## config.mk

```make
export PLATFORM = ihp-sg13g2
export DESIGN_NAME = sprite_fetch_arbiter_flat
export DESIGN_NICKNAME = d
export VERILOG_FILES = /design/src/rtl/sprite_fetch_arbiter_if.sv /design/src/rtl/sprite_fetch_arbiter.sv /design/src/flat_wrapper.sv
export SDC_FILE = /design/constraint.sdc
export NUM_CORES = 1
export LEC_CHECK = 0
export ABC_AREA = 1
export BUFFER_PORTS_ARGS = -buffer_cell sg13g2_buf_1
export CORE_UTILIZATION = 55
export DETAILED_ROUTE_END_ITERATION = 16
export GPL_TIMING_DRIVEN = 0
export PLACE_DENSITY = 0.87
export SLEW_MARGIN = 20
export SYNTH_ARGS = -nofsm -noshare
export SYNTH_HDL_FRONTEND = slang
export SYNTH_SLANG_ARGS = --single-unit
```

## constraint.sdc

```tcl
create_clock -name clk -period 2.4 [get_ports clk]
set_clock_uncertainty 0.2 [all_clocks]
set_input_delay 0.12 -clock clk [delete_from_list [all_inputs] [get_ports clk]]
set_output_delay 0.12 -clock clk [all_outputs]
set_load 0.005 [all_outputs]
```

## src/rtl/sprite_fetch_arbiter_if.sv

```systemverilog
// sprite_fetch_arbiter_if: requester slots, per-slot line buffers and the shared
// sprite-ROM port of the sprite fetch arbiter, bundled as one interface.
// slave  : the arbiter side (consumes requests and ROM data).
// master : the environment side (requesters plus the ROM itself).
interface sprite_fetch_arbiter_if #(
  parameter int NUM_REQ = 4
);

  logic [NUM_REQ-1:0]   req;
  logic [4*NUM_REQ-1:0] req_sprite_id;
  logic [2*NUM_REQ-1:0] req_orientation;
  logic [3*NUM_REQ-1:0] req_line;
  logic [NUM_REQ-1:0]   ack;
  logic [8*NUM_REQ-1:0] line_data;
  logic [NUM_REQ-1:0]   line_valid;
  logic                 busy;
  logic                 rom_read_enable;
  logic [1:0]           rom_orientation;
  logic [3:0]           rom_sprite_ID;
  logic [2:0]           rom_line_index;
  logic [7:0]           rom_data;

  modport slave (
    input  req, req_sprite_id, req_orientation, req_line, rom_data,
    output ack, line_data, line_valid, busy,
    output rom_read_enable, rom_orientation, rom_sprite_ID, rom_line_index
  );

  modport master (
    output req, req_sprite_id, req_orientation, req_line, rom_data,
    input  ack, line_data, line_valid, busy,
    input  rom_read_enable, rom_orientation, rom_sprite_ID, rom_line_index
  );

endinterface

```

## src/rtl/sprite_fetch_arbiter.sv

```systemverilog
// sprite_fetch_arbiter: lets NUM_REQ requester slots share one combinational
// sprite ROM. A grant takes two cycles (IDLE registers the ROM address, READ
// captures the ROM line into the slot buffer) and is followed by a one-cycle ack.
// A slot whose ack is high is masked from arbitration so a request that is being
// dropped is never granted twice.
// Build option: define SPRITE_ARB_PRIORITY_EN to give slot 0 (player) strict
// priority, with round-robin among the remaining slots. Default is pure round-robin.
module sprite_fetch_arbiter #(
  parameter int NUM_REQ = 4
) (
  input  logic                  clk,
  input  logic                  reset,
  sprite_fetch_arbiter_if.slave bus
);

  localparam int IDX_W = $clog2(NUM_REQ);
  localparam logic [NUM_REQ-1:0] ONE_LSB  = {{(NUM_REQ-1){1'b0}}, 1'b1};
  localparam logic [IDX_W-1:0]   LAST_RST = IDX_W'(NUM_REQ-1);

  typedef enum logic [0:0] {
    S_IDLE = 1'b0,
    S_READ = 1'b1
  } state_e;

  state_e               state_q, state_d;
  logic [IDX_W-1:0]     last_grant_q, last_grant_d;
  logic [IDX_W-1:0]     winner_q, winner_d;
  logic [NUM_REQ-1:0]   ack_q, ack_d;
  logic [8*NUM_REQ-1:0] line_data_q, line_data_d;
  logic [NUM_REQ-1:0]   line_valid_q, line_valid_d;
  logic                 busy_q, busy_d;
  logic                 rom_read_enable_q, rom_read_enable_d;
  logic [3:0]           rom_sprite_id_q, rom_sprite_id_d;
  logic [1:0]           rom_orientation_q, rom_orientation_d;
  logic [2:0]           rom_line_index_q, rom_line_index_d;

  logic [NUM_REQ-1:0]   eligible_s;
  logic                 grant_s;
  logic [IDX_W-1:0]     pick_s;
  logic                 update_last_s;
  logic [NUM_REQ-1:0]   pick_oh_s;
  logic [NUM_REQ-1:0]   winner_oh_s;
  logic [3:0]           sel_sprite_id_s;
  logic [1:0]           sel_orientation_s;
  logic [2:0]           sel_line_s;

  // Round-robin search starting just after 'last'; returns {found, index}.
  // Candidates are visited farthest-first so the nearest eligible slot wins.
  function automatic logic [IDX_W:0] rr_pick(input logic [NUM_REQ-1:0] elig,
                                             input logic [IDX_W-1:0]   last);
    logic [IDX_W:0]   res;
    logic [IDX_W-1:0] cand_idx;
    int               cand;
    res = '0;
    for (int off = NUM_REQ; off >= 1; off--) begin
      cand = int'(last) + off;
      cand = (cand >= NUM_REQ) ? (cand - NUM_REQ) : cand;
      cand_idx = IDX_W'(cand);
      res = elig[cand_idx] ? {1'b1, cand_idx} : res;
    end
    return res;
  endfunction

  // Choose a winner among requesting slots that are not being acked this cycle.
  always_comb begin
    eligible_s = bus.req & ~ack_q;
`ifdef SPRITE_ARB_PRIORITY_EN
    if (eligible_s[0]) begin
      grant_s       = 1'b1;
      pick_s        = '0;
      update_last_s = 1'b0;
    end else begin
      {grant_s, pick_s} = rr_pick(eligible_s, last_grant_q);
      update_last_s     = grant_s;
    end
`else
    {grant_s, pick_s} = rr_pick(eligible_s, last_grant_q);
    update_last_s     = grant_s;
`endif
  end

  // Route the picked slot's request fields toward the ROM address registers.
  always_comb begin
    pick_oh_s         = ONE_LSB << pick_s;
    winner_oh_s       = ONE_LSB << winner_q;
    sel_sprite_id_s   = 4'h0;
    sel_orientation_s = 2'd0;
    sel_line_s        = 3'd0;
    for (int i = 0; i < NUM_REQ; i++) begin
      sel_sprite_id_s   = sel_sprite_id_s   | (bus.req_sprite_id[4*i +: 4]   & {4{pick_oh_s[i]}});
      sel_orientation_s = sel_orientation_s | (bus.req_orientation[2*i +: 2] & {2{pick_oh_s[i]}});
      sel_line_s        = sel_line_s        | (bus.req_line[3*i +: 3]        & {3{pick_oh_s[i]}});
    end
  end

  // FSM state register.
  always_ff @(posedge clk or negedge reset) begin
    if (!reset) begin
      state_q <= S_IDLE;
    end else begin
      state_q <= state_d;
    end
  end

  // FSM next state: IDLE -> READ on a grant, READ always returns to IDLE.
  always_comb begin
    state_d = state_q;
    case (state_q)
      S_IDLE: begin
        if (grant_s) begin
          state_d = S_READ;
        end else begin
          state_d = S_IDLE;
        end
      end
      S_READ:  state_d = S_IDLE;
      default: state_d = S_IDLE;
    endcase
  end

  // FSM outputs: issue the ROM address at grant, capture and ack in READ.
  always_comb begin
    winner_d          = winner_q;
    last_grant_d      = last_grant_q;
    ack_d             = '0;
    line_data_d       = line_data_q;
    line_valid_d      = line_valid_q;
    rom_read_enable_d = 1'b0;
    rom_sprite_id_d   = rom_sprite_id_q;
    rom_orientation_d = rom_orientation_q;
    rom_line_index_d  = rom_line_index_q;
    busy_d            = (state_d == S_READ);
    case (state_q)
      S_IDLE: begin
        if (grant_s) begin
          winner_d          = pick_s;
          last_grant_d      = update_last_s ? pick_s : last_grant_q;
          line_valid_d      = line_valid_q & ~pick_oh_s;
          rom_read_enable_d = 1'b1;
          rom_sprite_id_d   = sel_sprite_id_s;
          rom_orientation_d = sel_orientation_s;
          rom_line_index_d  = sel_line_s;
        end else begin
          rom_read_enable_d = 1'b0;
        end
      end
      S_READ: begin
        ack_d        = winner_oh_s;
        line_valid_d = line_valid_q | winner_oh_s;
        for (int i = 0; i < NUM_REQ; i++) begin
          line_data_d[8*i +: 8] = winner_oh_s[i] ? bus.rom_data : line_data_q[8*i +: 8];
        end
      end
      default: begin
        ack_d = '0;
      end
    endcase
  end

  // Datapath and output registers; reset blanks every line buffer.
  always_ff @(posedge clk or negedge reset) begin
    if (!reset) begin
      last_grant_q      <= LAST_RST;
      winner_q          <= '0;
      ack_q             <= '0;
      line_data_q       <= {NUM_REQ{8'hFF}};
      line_valid_q      <= '0;
      busy_q            <= 1'b0;
      rom_read_enable_q <= 1'b0;
      rom_sprite_id_q   <= 4'hF;
      rom_orientation_q <= 2'd0;
      rom_line_index_q  <= 3'd0;
    end else begin
      last_grant_q      <= last_grant_d;
      winner_q          <= winner_d;
      ack_q             <= ack_d;
      line_data_q       <= line_data_d;
      line_valid_q      <= line_valid_d;
      busy_q            <= busy_d;
      rom_read_enable_q <= rom_read_enable_d;
      rom_sprite_id_q   <= rom_sprite_id_d;
      rom_orientation_q <= rom_orientation_d;
      rom_line_index_q  <= rom_line_index_d;
    end
  end

  assign bus.ack             = ack_q;
  assign bus.line_data       = line_data_q;
  assign bus.line_valid      = line_valid_q;
  assign bus.busy            = busy_q;
  assign bus.rom_read_enable = rom_read_enable_q;
  assign bus.rom_sprite_ID   = rom_sprite_id_q;
  assign bus.rom_orientation = rom_orientation_q;
  assign bus.rom_line_index  = rom_line_index_q;

endmodule
```

## src/flat_wrapper.sv

```systemverilog
// flat-port wrapper written by rule: the top's interface ports become plain ports
module sprite_fetch_arbiter_flat 
#(
  parameter int NUM_REQ = 4
)
  (clk, reset, bus_req, bus_req_sprite_id, bus_req_orientation, bus_req_line, bus_rom_data, bus_ack, bus_line_data, bus_line_valid, bus_busy, bus_rom_read_enable, bus_rom_orientation, bus_rom_sprite_ID, bus_rom_line_index);
  sprite_fetch_arbiter_if #(.NUM_REQ(NUM_REQ)) bus_i ();
  input  logic clk;
  input  logic reset;
  input wire logic [$bits(bus_i.req)-1:0] bus_req;
  input wire logic [$bits(bus_i.req_sprite_id)-1:0] bus_req_sprite_id;
  input wire logic [$bits(bus_i.req_orientation)-1:0] bus_req_orientation;
  input wire logic [$bits(bus_i.req_line)-1:0] bus_req_line;
  input wire logic [$bits(bus_i.rom_data)-1:0] bus_rom_data;
  output wire logic [$bits(bus_i.ack)-1:0] bus_ack;
  output wire logic [$bits(bus_i.line_data)-1:0] bus_line_data;
  output wire logic [$bits(bus_i.line_valid)-1:0] bus_line_valid;
  output wire logic [$bits(bus_i.busy)-1:0] bus_busy;
  output wire logic [$bits(bus_i.rom_read_enable)-1:0] bus_rom_read_enable;
  output wire logic [$bits(bus_i.rom_orientation)-1:0] bus_rom_orientation;
  output wire logic [$bits(bus_i.rom_sprite_ID)-1:0] bus_rom_sprite_ID;
  output wire logic [$bits(bus_i.rom_line_index)-1:0] bus_rom_line_index;
  assign bus_i.req = bus_req;
  assign bus_i.req_sprite_id = bus_req_sprite_id;
  assign bus_i.req_orientation = bus_req_orientation;
  assign bus_i.req_line = bus_req_line;
  assign bus_i.rom_data = bus_rom_data;
  assign bus_ack = bus_i.ack;
  assign bus_line_data = bus_i.line_data;
  assign bus_line_valid = bus_i.line_valid;
  assign bus_busy = bus_i.busy;
  assign bus_rom_read_enable = bus_i.rom_read_enable;
  assign bus_rom_orientation = bus_i.rom_orientation;
  assign bus_rom_sprite_ID = bus_i.rom_sprite_ID;
  assign bus_rom_line_index = bus_i.rom_line_index;
  sprite_fetch_arbiter #(.NUM_REQ(NUM_REQ)) u_core (.clk(clk), .reset(reset), .bus(bus_i));
endmodule
```

==> results of run 1 <==
==> layer usage <==
layer / track usage (%) / part of all wire, % / routed length (um)
Metal2: 28.9 / 54 / 6820
Metal3: 14.1 / 38 / 4700
Metal4: 0.572 / 7.7 / 968
Metal5: 0 / 0.21 / 26
==> cells in the mapped netlist <==
master,n
a21o_1,2
a21oi_1,30
a22oi_1,2
buf_1,7
buf_4,4
buf_8,2
dfrbpq_1,54
inv_1,55
inv_4,2
nand2_1,60
nand2_2,3
nand2b_1,6
nand3_1,32
nor2_1,27
nor2_2,4
nor2b_1,14
nor2b_2,1
nor3_1,4
nor4_1,1
o21ai_1,19
xnor2_1,1
xor2_1,1
==> how the worst min path moves through the flow <==
stage / startpoint / to / cells past startpoint
2_1_floorplan: bus_rom_data[2] / u_core.bus.line_data[10]$_DFFE_PN1P_ / 1
3_3_place_gp: u_core.bus.line_data[5]$_DFFE_PN1P_ / u_core.bus.line_data[5]$_DFFE_PN1P_ / 2
3_5_place_dp: u_core.bus.line_data[2]$_DFFE_PN1P_ / u_core.bus.line_data[2]$_DFFE_PN1P_ / 2
4_1_cts: bus_req_line[10] / u_core.bus.rom_line_index[1]$_DFFE_PN0P_ / 5
5_1_grt: bus_req_line[11] / u_core.bus.rom_line_index[2]$_DFFE_PN0P_ / 5
6_report: bus_req_line[11] / u_core.bus.rom_line_index[2]$_DFFE_PN0P_ / 5
==> final cells by class <==
| cell class | count | area share, % |
|---|---|---|
| Multi-Input combinational cell | 207 | 27.3 |
| Clock buffer | 9 | 2.03 |
| Clock inverter | 2 | 0.169 |
| Inverter | 57 | 4.99 |
| Buffer | 13 | 2.42 |
| Sequential cell | 54 | 41.1 |
| Timing Repair Buffer | 156 | 21.9 |
==> worst max-delay path: stages (launching register included) <==
cell and delay, ns:
dfrbpq_1 0.20, buf_8 0.07, buf_2 0.13, nand3_1 0.14
buf_1 0.10, o21ai_1 0.09, nand2_1 0.06, nand3_1 0.05
buf_4 0.10, buf_2 0.14, inv_4 0.07, nor2_2 0.17
nand2_1 0.09, nor2b_1 0.09, nand2_1 0.04, dlygate4sd3_1 0.37
nand2_1 0.05
==> per-stage QoR <==
| stage | instance area, sq um | setup slack (ns) |
|---|---|---|
| after floorplan | 4880 | 1.00 |
| after global placement | 5610 | 0.600 |
| after detailed placement | 5780 | 0.330 |
| after CTS | 6410 | 0.0854 |
| after global routing | 6440 | 0.00209 |
| final | 6440 | 0.127 |
==> cell families (layout without fill, tap and decap cells) <==
family	Yosys count	count (layout)	share of synthesized area (%)
AO/OA/AOI/OAI	53	53	10.1
buffers and inverters	70	237	9.77
XOR/XNOR	2	2	0.595
flip-flops	54	54	54.2
AND/OR/NAND/NOR	152	152	25.4
==> where the power goes <==
group          switching [mW]  internal, mW
clock                   0.182         0.141
combinational            1.14         0.828
sequential              0.135          1.82
total                    1.46          2.79
==> sequential cells by signal, indices dropped and copies added, names as in the netlist <==
register                    count
u_core.bus.line_data           32
u_core.bus.line_valid           4
u_core.bus.rom_read_enable      1
u_core.bus.rom_sprite_ID        4
u_core.bus.rom_orientation      2
u_core.winner_q                 2
u_core.last_grant_q             2
u_core.bus.rom_line_index       3
u_core.bus.ack                  4
==> repair_timing <==
action,4_1_cts,5_1_grt
hold endpoints to repair,41,0
hold buffers,30,0
endpoints found under the setup margin,0,2
setup buffers,0,2
gates resized for setup,0,3
==> results.tsv, run 1 <==
metric	value	unit
CTS Sinks	54	
Reg2Reg Capture Point	u_core.bus.rom_sprite_ID[2]$_DFFE_PN1P_	
routed wire length	12.5	mm
Synth Instances	331	
most frequent cells in the layout	buf_1 (129), nand2_1 (60), inv_1 (57), dfrbpq_1 (54), nand3_1 (32)	
Finished Core Util	75.8	%
vias after detailed routing	2909	
final setup fails	0	
Max-slew headroom	89.9	%
Worst R2R Start	u_core.last_grant_q[0]$_DFFE_PN1P_	
vias in the first global route	2813	
Cells after DPL	455	
Mapped Area	4880	sq um
outcome	completed	
CTS tree	built	
fillers	355	
IO Pins	101	
ANT nets after route	0	
total power	4.25	mW
post-synth top area cell	dfrbpq_1	
FF-to-FF path depth	16	
Total GRT Usage	10.4	%
Power Dens Cells	660	nW/um^2
yosys warns	1	
RSZ-0062 raised after global routing	false	
Syn Nets	381	
Critical Path AT	2.19	ns
Yosys reg bits	54	
crit path time final	2.27	ns
Starting Density	57.5	%
Clock H-tree levels	3	
row count	24	
# Max-Cap Violations	0	
Die H	129	um
Num CTS Buffers	9	
DP HPWL	8.99	mm
Worst-Margin Slew	0.254	ns
setup slack, reg-to-reg	0.13	ns
Root Driver	buf_4	
Fin Hold WS	0.0164	ns
Setup crit end kind	register	
drt wl/cell	25.1	um
sequential cell area fraction in the yosys report	54.2	%
critical-path maximum fanout	8	
GR Overflow Total	0	
crit path from	u_core.last_grant_q[0]$_DFFE_PN1P_	
Worst setup SP type	register	
fin. max-slew vios	0	
Initial DRC Count	301	
TNS Setup	0	ns
DR DRC count	0	
worst hold path type	in -> reg	
Clock Path Buffers	2	
IO buf count	100	
Layout area overhead	31.8	%
number of tapcells	0	
initial antenna violation count	0	
layout cell share with drive strength beyond 1	5.82	%
crit share post-route	94.7	%
Synth cell types	22	
top cell type's share of synthesized area	54.2	%
router iterations before antenna repair	5	
Hold Vio Cnt, Final	0	
Worst Path Required	2.31	ns
first-pass GRT wire length	18.8	mm
top cells by area, synth	dfrbpq_1 (54%), nand2_1 (8.9%), inv_1 (6.1%)	
syn avg cell area	14.8	sq um
core region area	8490	sq um
DIE WIDTH	129	um
area of the multi-input gates	1760	sq um
Seq. cell area	2650	sq um
# diodes	0	
worst skew pair latency	0.23	ns
CP Capture Point	u_core.bus.rom_sprite_ID[2]$_DFFE_PN1P_	
gp weighted congestion	0.490	
max-fanout violation count	0	
FMAX	440	MHz
largest net degree at the start of global routing	9	
fin cells	498	
# nets final	548	
LEAKAGE	176	nW
die area	16700	sq um
commonest non-fill, non-tap cell in the layout	buf_1	
drt via density	5.84	
critical path class	reg -> reg	
clk slew on worst S/H paths	0.05	ns
peak supply drop	6250	uV
Power figures use the tool's default switching activity.
==> run 2, diff against run 1 <==
--- a/config.mk
+++ b/config.mk
@@ -7,10 +7,11 @@
 export LEC_CHECK = 0
 export ABC_AREA = 1
 export BUFFER_PORTS_ARGS = -buffer_cell sg13g2_buf_1
-export CORE_UTILIZATION = 55
+export CORE_UTILIZATION = 56
+export CTS_BUF_LIST = sg13g2_buf_8
 export DETAILED_ROUTE_END_ITERATION = 16
 export GPL_TIMING_DRIVEN = 0
-export PLACE_DENSITY = 0.87
+export PLACE_DENSITY = 0.88
 export SLEW_MARGIN = 20
 export SYNTH_ARGS = -nofsm -noshare
 export SYNTH_HDL_FRONTEND = slang
==> run 2 against run 1 <==
Utilization shrank 1.6 points. Fmax grew 2.4%. Worst hold slack gained 0.0057 ns. Critical endpoint is now u_core.bus.rom_sprite_ID[0]$_DFFE_PN1P_. Highest routed layer is now Metal4.
==> results.tsv, run 2 (synthesis gave the netlist of run 1 again) <==
metric	value	unit	change
outcome	completed		
DIE WIDTH	128	um	-0.65%
crit path time final	2.22	ns	-0.0527 ns
number of tapcells	0		unchanged
Fin Hold WS	0.0221	ns	+0.00572 ns
Worst R2R Start	u_core.last_grant_q[0]$_DFFE_PN1P_		
GR Overflow Total	0		unchanged
Metal4 Routed Length	509	um	-47%
FMAX	450	MHz	+2.4%
wire length on Metal3	4.64	mm	-1.3%
worst skew pair latency	0.18	ns	-0.05 ns
CTS tree	built		
max-fanout violation count	0		unchanged
vias after detailed routing	2698		-7.3%
TNS Setup	0	ns	unchanged
placed inst area	5780	sq um	unchanged
fin. max-slew vios	0		unchanged
Layout area overhead	27.7	%	
# diodes	0		unchanged
row count	24		unchanged
Starting Density	58.1	%	+0.60 points
CP Cell Sequence	buf_8, buf_2, nand3_1, nand3_1, nand2_1, nand2_2, nand3_1, nand2_2, buf_4, buf_1, nor3_1, a21oi_1, nand2_1, dlygate4sd3_1, nand2_1		
first-pass GRT wire length	17.5	mm	-6.6%
drt via density	5.61		-4.0%
Clock H-tree levels	3		unchanged
Num CTS Buffers	9		unchanged
commonest non-fill, non-tap cell in the layout	buf_1		
Total GRT Usage	9.82	%	-0.60 points
crit share post-route	92.5	%	-2.2 points
layout cell share with drive strength beyond 1	5.41	%	-0.42 points
vias in the first global route	2692		-4.3%
most frequent cells in the layout	buf_1 (132), nand2_1 (60), inv_1 (57), dfrbpq_1 (54), nand3_1 (32)		
Initial DRC Count	267		-11%
min-delay src	bus_req_sprite_id[13]		
router iterations before antenna repair	4		-1
# nets final	531		-3.1%
IO Pins	101		unchanged
DP HPWL	9.11	mm	+1.2%
core region area	8400	sq um	-1.0%
CTS Sinks	54		unchanged
drt wl/cell	24.0	um	-4.4%
# Max-Cap Violations	0		unchanged
Die H	128	um	-0.65%
WHS Path Cells	5		unchanged
critical-path maximum fanout	8		unchanged
DR DRC count	0		unchanged
die area	16500	sq um	-1.3%
Root Driver	buf_8		
Setup crit end kind	register		
IO buf count	100		unchanged
Max-slew headroom	88.7	%	-1.2 points
initial antenna violation count	0		unchanged
hold worst-path end	u_core.bus.rom_sprite_ID[1]$_DFFE_PN1P_		
critical path class	reg -> reg		
worst hold path type	in -> reg		
wire length on Metal2	6.41	mm	-6.0%
gp weighted congestion	0.520		+6.1%
largest net degree at the start of global routing	9		unchanged
Worst setup SP type	register		
FF-to-FF path depth	15		-1
Clock Path Buffers	2		unchanged
ANT nets after route	0		unchanged
Hold Vio Cnt, Final	0		unchanged
Reg2Reg Capture Point	u_core.bus.rom_sprite_ID[0]$_DFFE_PN1P_		
Worst-Margin Slew	0.284	ns	+0.0300 ns
LEAKAGE	171	nW	-2.6%
peak supply drop	7020	uV	+12%
routed wire length	11.6	mm	-7.6%
final instance area	6230	sq um	-3.1%
Critical Path Max Stage Delay	0.38	ns	about the same
Worst Path Required	2.26	ns	-0.05 ns
setup slack, reg-to-reg	0.18	ns	+0.05 ns
RSZ-0062 raised after global routing	false		
Critical Path AT	2.08	ns	-0.11 ns
final setup fails	0		unchanged
Slowest-stage cell, CP	dlygate4sd3_1		
max FFs per register	32		unchanged
Power Dens Cells	691	nW/um^2	+4.7%
clk slew on worst S/H paths	0.03	ns	-0.02 ns
run 2: changes by cell type in the layout (fill, tap and decap cells not counted), sizes merged:
cell	change
dlygate4sd3	-17
run 2: routing by layer:
metal   part of all wire, %  vias up  global-route usage (%)
Metal1                    -     1387                       -
Metal2                   55     1206                    26.5
Metal3                   40      105                    14.2
Metal4                  4.4        0                       0
Metal5                    0        -                       0
run 2: area by class of cell:
type | count | area (sq um)
multi-input combinational | 207 | 1760
timing repair buffer | 139 | 1130
sequential | 54 | 2650
inverter | 57 | 321
clock inverter | 2 | 10.9
fill | 410 | 2170
buffer | 13 | 156
clock buffer | 9 | 212
run 2: stage by stage:
stage / total power [mW] / cells / setup WS, ns / util [%]
global placement: 3.61 / 431 / 0.576 / 66.7
detailed placement: 3.75 / 455 / 0.320 / 68.8
CTS: 4.29 / 479 / 0.101 / 74.0
floorplan: 3.10 / 331 / 1.00 / -
global route: 4.60 / 481 / 0.0645 / 74.2
finish: 4.31 / 481 / 0.179 / 74.2
run 2: worst max-delay path by stage:
stage                                                   from  slack, ns                                      end
final                     u_core.last_grant_q[0]$_DFFE_PN1P_       0.18  u_core.bus.rom_sprite_ID[0]$_DFFE_PN1P_
after global routing      u_core.last_grant_q[0]$_DFFE_PN1P_       0.06  u_core.bus.rom_sprite_ID[0]$_DFFE_PN1P_
after CTS                 u_core.last_grant_q[0]$_DFFE_PN1P_       0.10  u_core.bus.rom_sprite_ID[0]$_DFFE_PN1P_
after detailed placement  u_core.last_grant_q[0]$_DFFE_PN1P_       0.32  u_core.bus.rom_sprite_ID[3]$_DFFE_PN1P_
after global placement                                 reset       0.58     u_core.bus.line_data[28]$_DFFE_PN1P_
after floorplan           u_core.last_grant_q[0]$_DFFE_PN1P_       1.00  u_core.bus.rom_sprite_ID[3]$_DFFE_PN1P_
run 2: timing repair:
| action | CTS | global route |
|---|---|---|
| setup endpoints to repair | 0 | 1 |
| gates resized for setup | 0 | 1 |
| hold buffers | 13 | 0 |
| hold endpoints to repair | 36 | 0 |
| setup buffers | 0 | 2 |
run 2: where the power goes:
part	internal (mW)	switching [mW]	total, mW
registers	1.83	0.142	1.97
logic	0.770	1.08	1.85
clock network	0.278	0.209	0.488
total	2.87	1.43	4.31
run 2: worst max-delay path: cells and delay by family, from the launching register on:
kind	cells	cell delay (ns)
AND/OR/NAND/NOR	9	0.77
AO/OA/AOI/OAI	1	0.08
buffers and inverters	5	0.88
flip-flops	1	0.19
==> run 3, diff against run 2 <==
--- a/config.mk
+++ b/config.mk
@@ -7,11 +7,11 @@
 export LEC_CHECK = 0
 export ABC_AREA = 1
 export BUFFER_PORTS_ARGS = -buffer_cell sg13g2_buf_1
-export CORE_UTILIZATION = 56
+export CORE_UTILIZATION = 47
 export CTS_BUF_LIST = sg13g2_buf_8
 export DETAILED_ROUTE_END_ITERATION = 16
 export GPL_TIMING_DRIVEN = 0
-export PLACE_DENSITY = 0.88
+export PLACE_DENSITY = 0.79
 export SLEW_MARGIN = 20
 export SYNTH_ARGS = -nofsm -noshare
 export SYNTH_HDL_FRONTEND = slang
==> constraint.sdc (replaced) <==
create_clock -name clk -period 1.95 [get_ports clk]
set_clock_uncertainty 0.2 [all_clocks]
set_input_delay 0.0975 -clock clk [delete_from_list [all_inputs] [get_ports clk]]
set_output_delay 0.0975 -clock clk [all_outputs]
set_load 0.005 [all_outputs]
==> run 3 against run 2 <==
Register-to-register slack worse by 0.05 ns. Design area up 1.3%. Utilization down 11 points. Critical path type unchanged. Largest cell class unchanged. Largest power group unchanged.
==> results.tsv, run 3 (synthesis gave the netlist of run 1 again) <==
metric	value	unit	change
outcome	completed		
row count	26		+8.3%
# Max-Cap Violations	0		unchanged
worst hold path type	in -> reg		
Worst-Margin Slew	0.246	ns	-0.0378 ns
DIE WIDTH	137	um	+6.7%
final instance area	6320	sq um	+1.3%
Fin Hold WS	0.0106	ns	-0.0115 ns
IO Pins	101		unchanged
GR Overflow Total	0		unchanged
Clock Path Buffers	2		unchanged
Power Dens Cells	844	nW/um^2	+22%
critical-path maximum fanout	8		unchanged
DR DRC count	0		unchanged
Layout area overhead	29.4	%	
Critical Path AT	1.68	ns	-0.40 ns
Clock H-tree levels	3		unchanged
CP Cell Sequence	buf_8, buf_8, nand3_1, buf_1, o21ai_1, nand2_1, nand3_1, buf_4, buf_4, inv_4, buf_4, buf_4, nand3_1, nand3_1, nor2b_1, nor2b_2		
Final Worst Setup Slack	0.130	ns	-0.0496 ns
Hold Vio Cnt, Final	0		unchanged
Seq. cell area	2650	sq um	unchanged
CTS tree	built		
LEAKAGE	265	nW	+55%
peak supply drop	9740	uV	+39%
gp weighted congestion	0.507		-2.6%
first-pass GRT wire length	17.7	mm	+0.99%
routed wire length	11.6	mm	about the same
fin. max-slew vios	0		unchanged
max FFs per register	32		unchanged
initial antenna violation count	0		unchanged
worst skew pair latency	0.17	ns	about the same
most frequent cells in the layout	buf_1 (130), nand2_1 (59), inv_1 (57), dfrbpq_1 (54), nand3_1 (32)		
Critical Path Max Stage Delay	0.19	ns	-0.19 ns
DP HPWL	9.23	mm	+1.4%
Worst Path Required	1.81	ns	-0.45 ns
core region area	9950	sq um	+18%
crit share post-route	93.3	%	+0.82 points
Initial DRC Count	119		-55%
Starting Density	49.1	%	-9.0 points
clk slew on worst S/H paths	0.03	ns	about the same
max-fanout violation count	0		unchanged
ANT nets after route	0		unchanged
die area	18700	sq um	+14%
router iterations before antenna repair	4		unchanged
Die H	137	um	+6.7%
placed inst area	5780	sq um	unchanged
largest net degree at the start of global routing	9		unchanged
drt wl/cell	23.8	um	-0.84%
vias after detailed routing	2618		-3.0%
Total GRT Usage	8.31	%	-1.5 points
# nets final	535		+0.75%
layout cell share with drive strength beyond 1	6.39	%	+0.99 points
drt via density	5.40		-3.8%
vias in the first global route	2684		-0.30%
commonest non-fill, non-tap cell in the layout	buf_1		
fillers	527		+29%
RSZ-0062 raised after global routing	false		
FMAX	549	MHz	+22%
# diodes	0		unchanged
crit path time final	1.82	ns	-0.400 ns
Max-slew headroom	90.2	%	+1.5 points
final setup fails	0		unchanged
area of the multi-input gates	1760	sq um	+0.21%
critical path class	reg -> reg		
CTS Sinks	54		unchanged
Worst setup SP type	register		
number of tapcells	0		unchanged
IO buf count	100		unchanged
dpl ws	-0.181	ns	-0.501 ns
Slowest-stage cell, CP	dfrbpq_1		
Num CTS Buffers	9		unchanged
Root Driver	buf_8		
Setup crit end kind	register		
## run 3: cell types whose count changed in the layout (fill, tap and decap cells not counted), sizes merged
cell,previous run,this run
buf,148,150
dlygate4sd3,13,15
## run 3: timing repair
item                       CTS  global route
setup buffers                0             4
pin swaps                    0             6
hold endpoints to repair    36             0
hold buffers                15             0
gates resized for setup      3             6
setup endpoints to repair    8             9
## run 3: final cells by class
cell class                 instances  share of cell area, %
sequential                        54                   41.9
multi-input combinational        207                   27.9
timing repair buffer             143                   19.1
inverter                          57                   5.08
clock buffer                       9                   3.36
buffer                            13                   2.47
clock inverter                     2                  0.172
## run 3: critical path, delay by kind of cell (launching register included)
| kind | cells | cell delay, ns |
|---|---|---|
| buffers and inverters | 8 | 0.71 |
| DFF | 1 | 0.19 |
| AOI/OAI and AO/OA | 1 | 0.09 |
| and+or+nand+nor | 7 | 0.53 |
## run 3: metal layers
metal   global-route usage [%]  vias up  part of all wire, %  wire length [um]
Metal5                       0        -                    0                 0
Metal2                    21.9     1183                   56              6430
Metal4                   0.147        0                  2.8               325
Metal3                    12.4       48                   42              4800
Metal1                       -     1387                    -                 -
## run 3: final timing paths
kind,cells after the start,endpoint,start,slack (ns)
worst max-delay path,16,u_core.bus.rom_orientation[1]$_DFFE_PN0P_,u_core.last_grant_q[0]$_DFFE_PN1P_,0.13
worst min-delay path,4,u_core.bus.rom_orientation[0]$_DFFE_PN0P_,bus_req_orientation[6],0.01
worst max register to register,16,u_core.bus.rom_orientation[1]$_DFFE_PN0P_,u_core.last_grant_q[0]$_DFFE_PN1P_,0.13
worst min register to register,2,u_core.bus.rom_sprite_ID[0]$_DFFE_PN1P_,u_core.bus.rom_sprite_ID[0]$_DFFE_PN1P_,0.09
max in group asynchronous,4,u_core.bus.rom_line_index[1]$_DFFE_PN0P_,reset,0.98
min in group asynchronous,3,u_core.bus.line_data[21]$_DFFE_PN1P_,reset,0.22
## run 3: per-stage QoR
stage,total power [mW],instances,utilization (%),setup TNS (ns)
finish,5.33,485,63.5,0
global route,5.69,485,63.5,0
CTS,5.27,481,62.9,0
detailed placement,4.63,455,58.1,-0.883
global placement,4.46,431,56.3,0
floorplan,3.82,331,-,0
## run 3: power breakdown
group	switching, mW	total (mW)	internal (mW)
clock	0.260	0.603	0.343
sequential	0.170	2.42	2.25
combinational	1.33	2.31	0.983
total	1.76	5.33	3.57
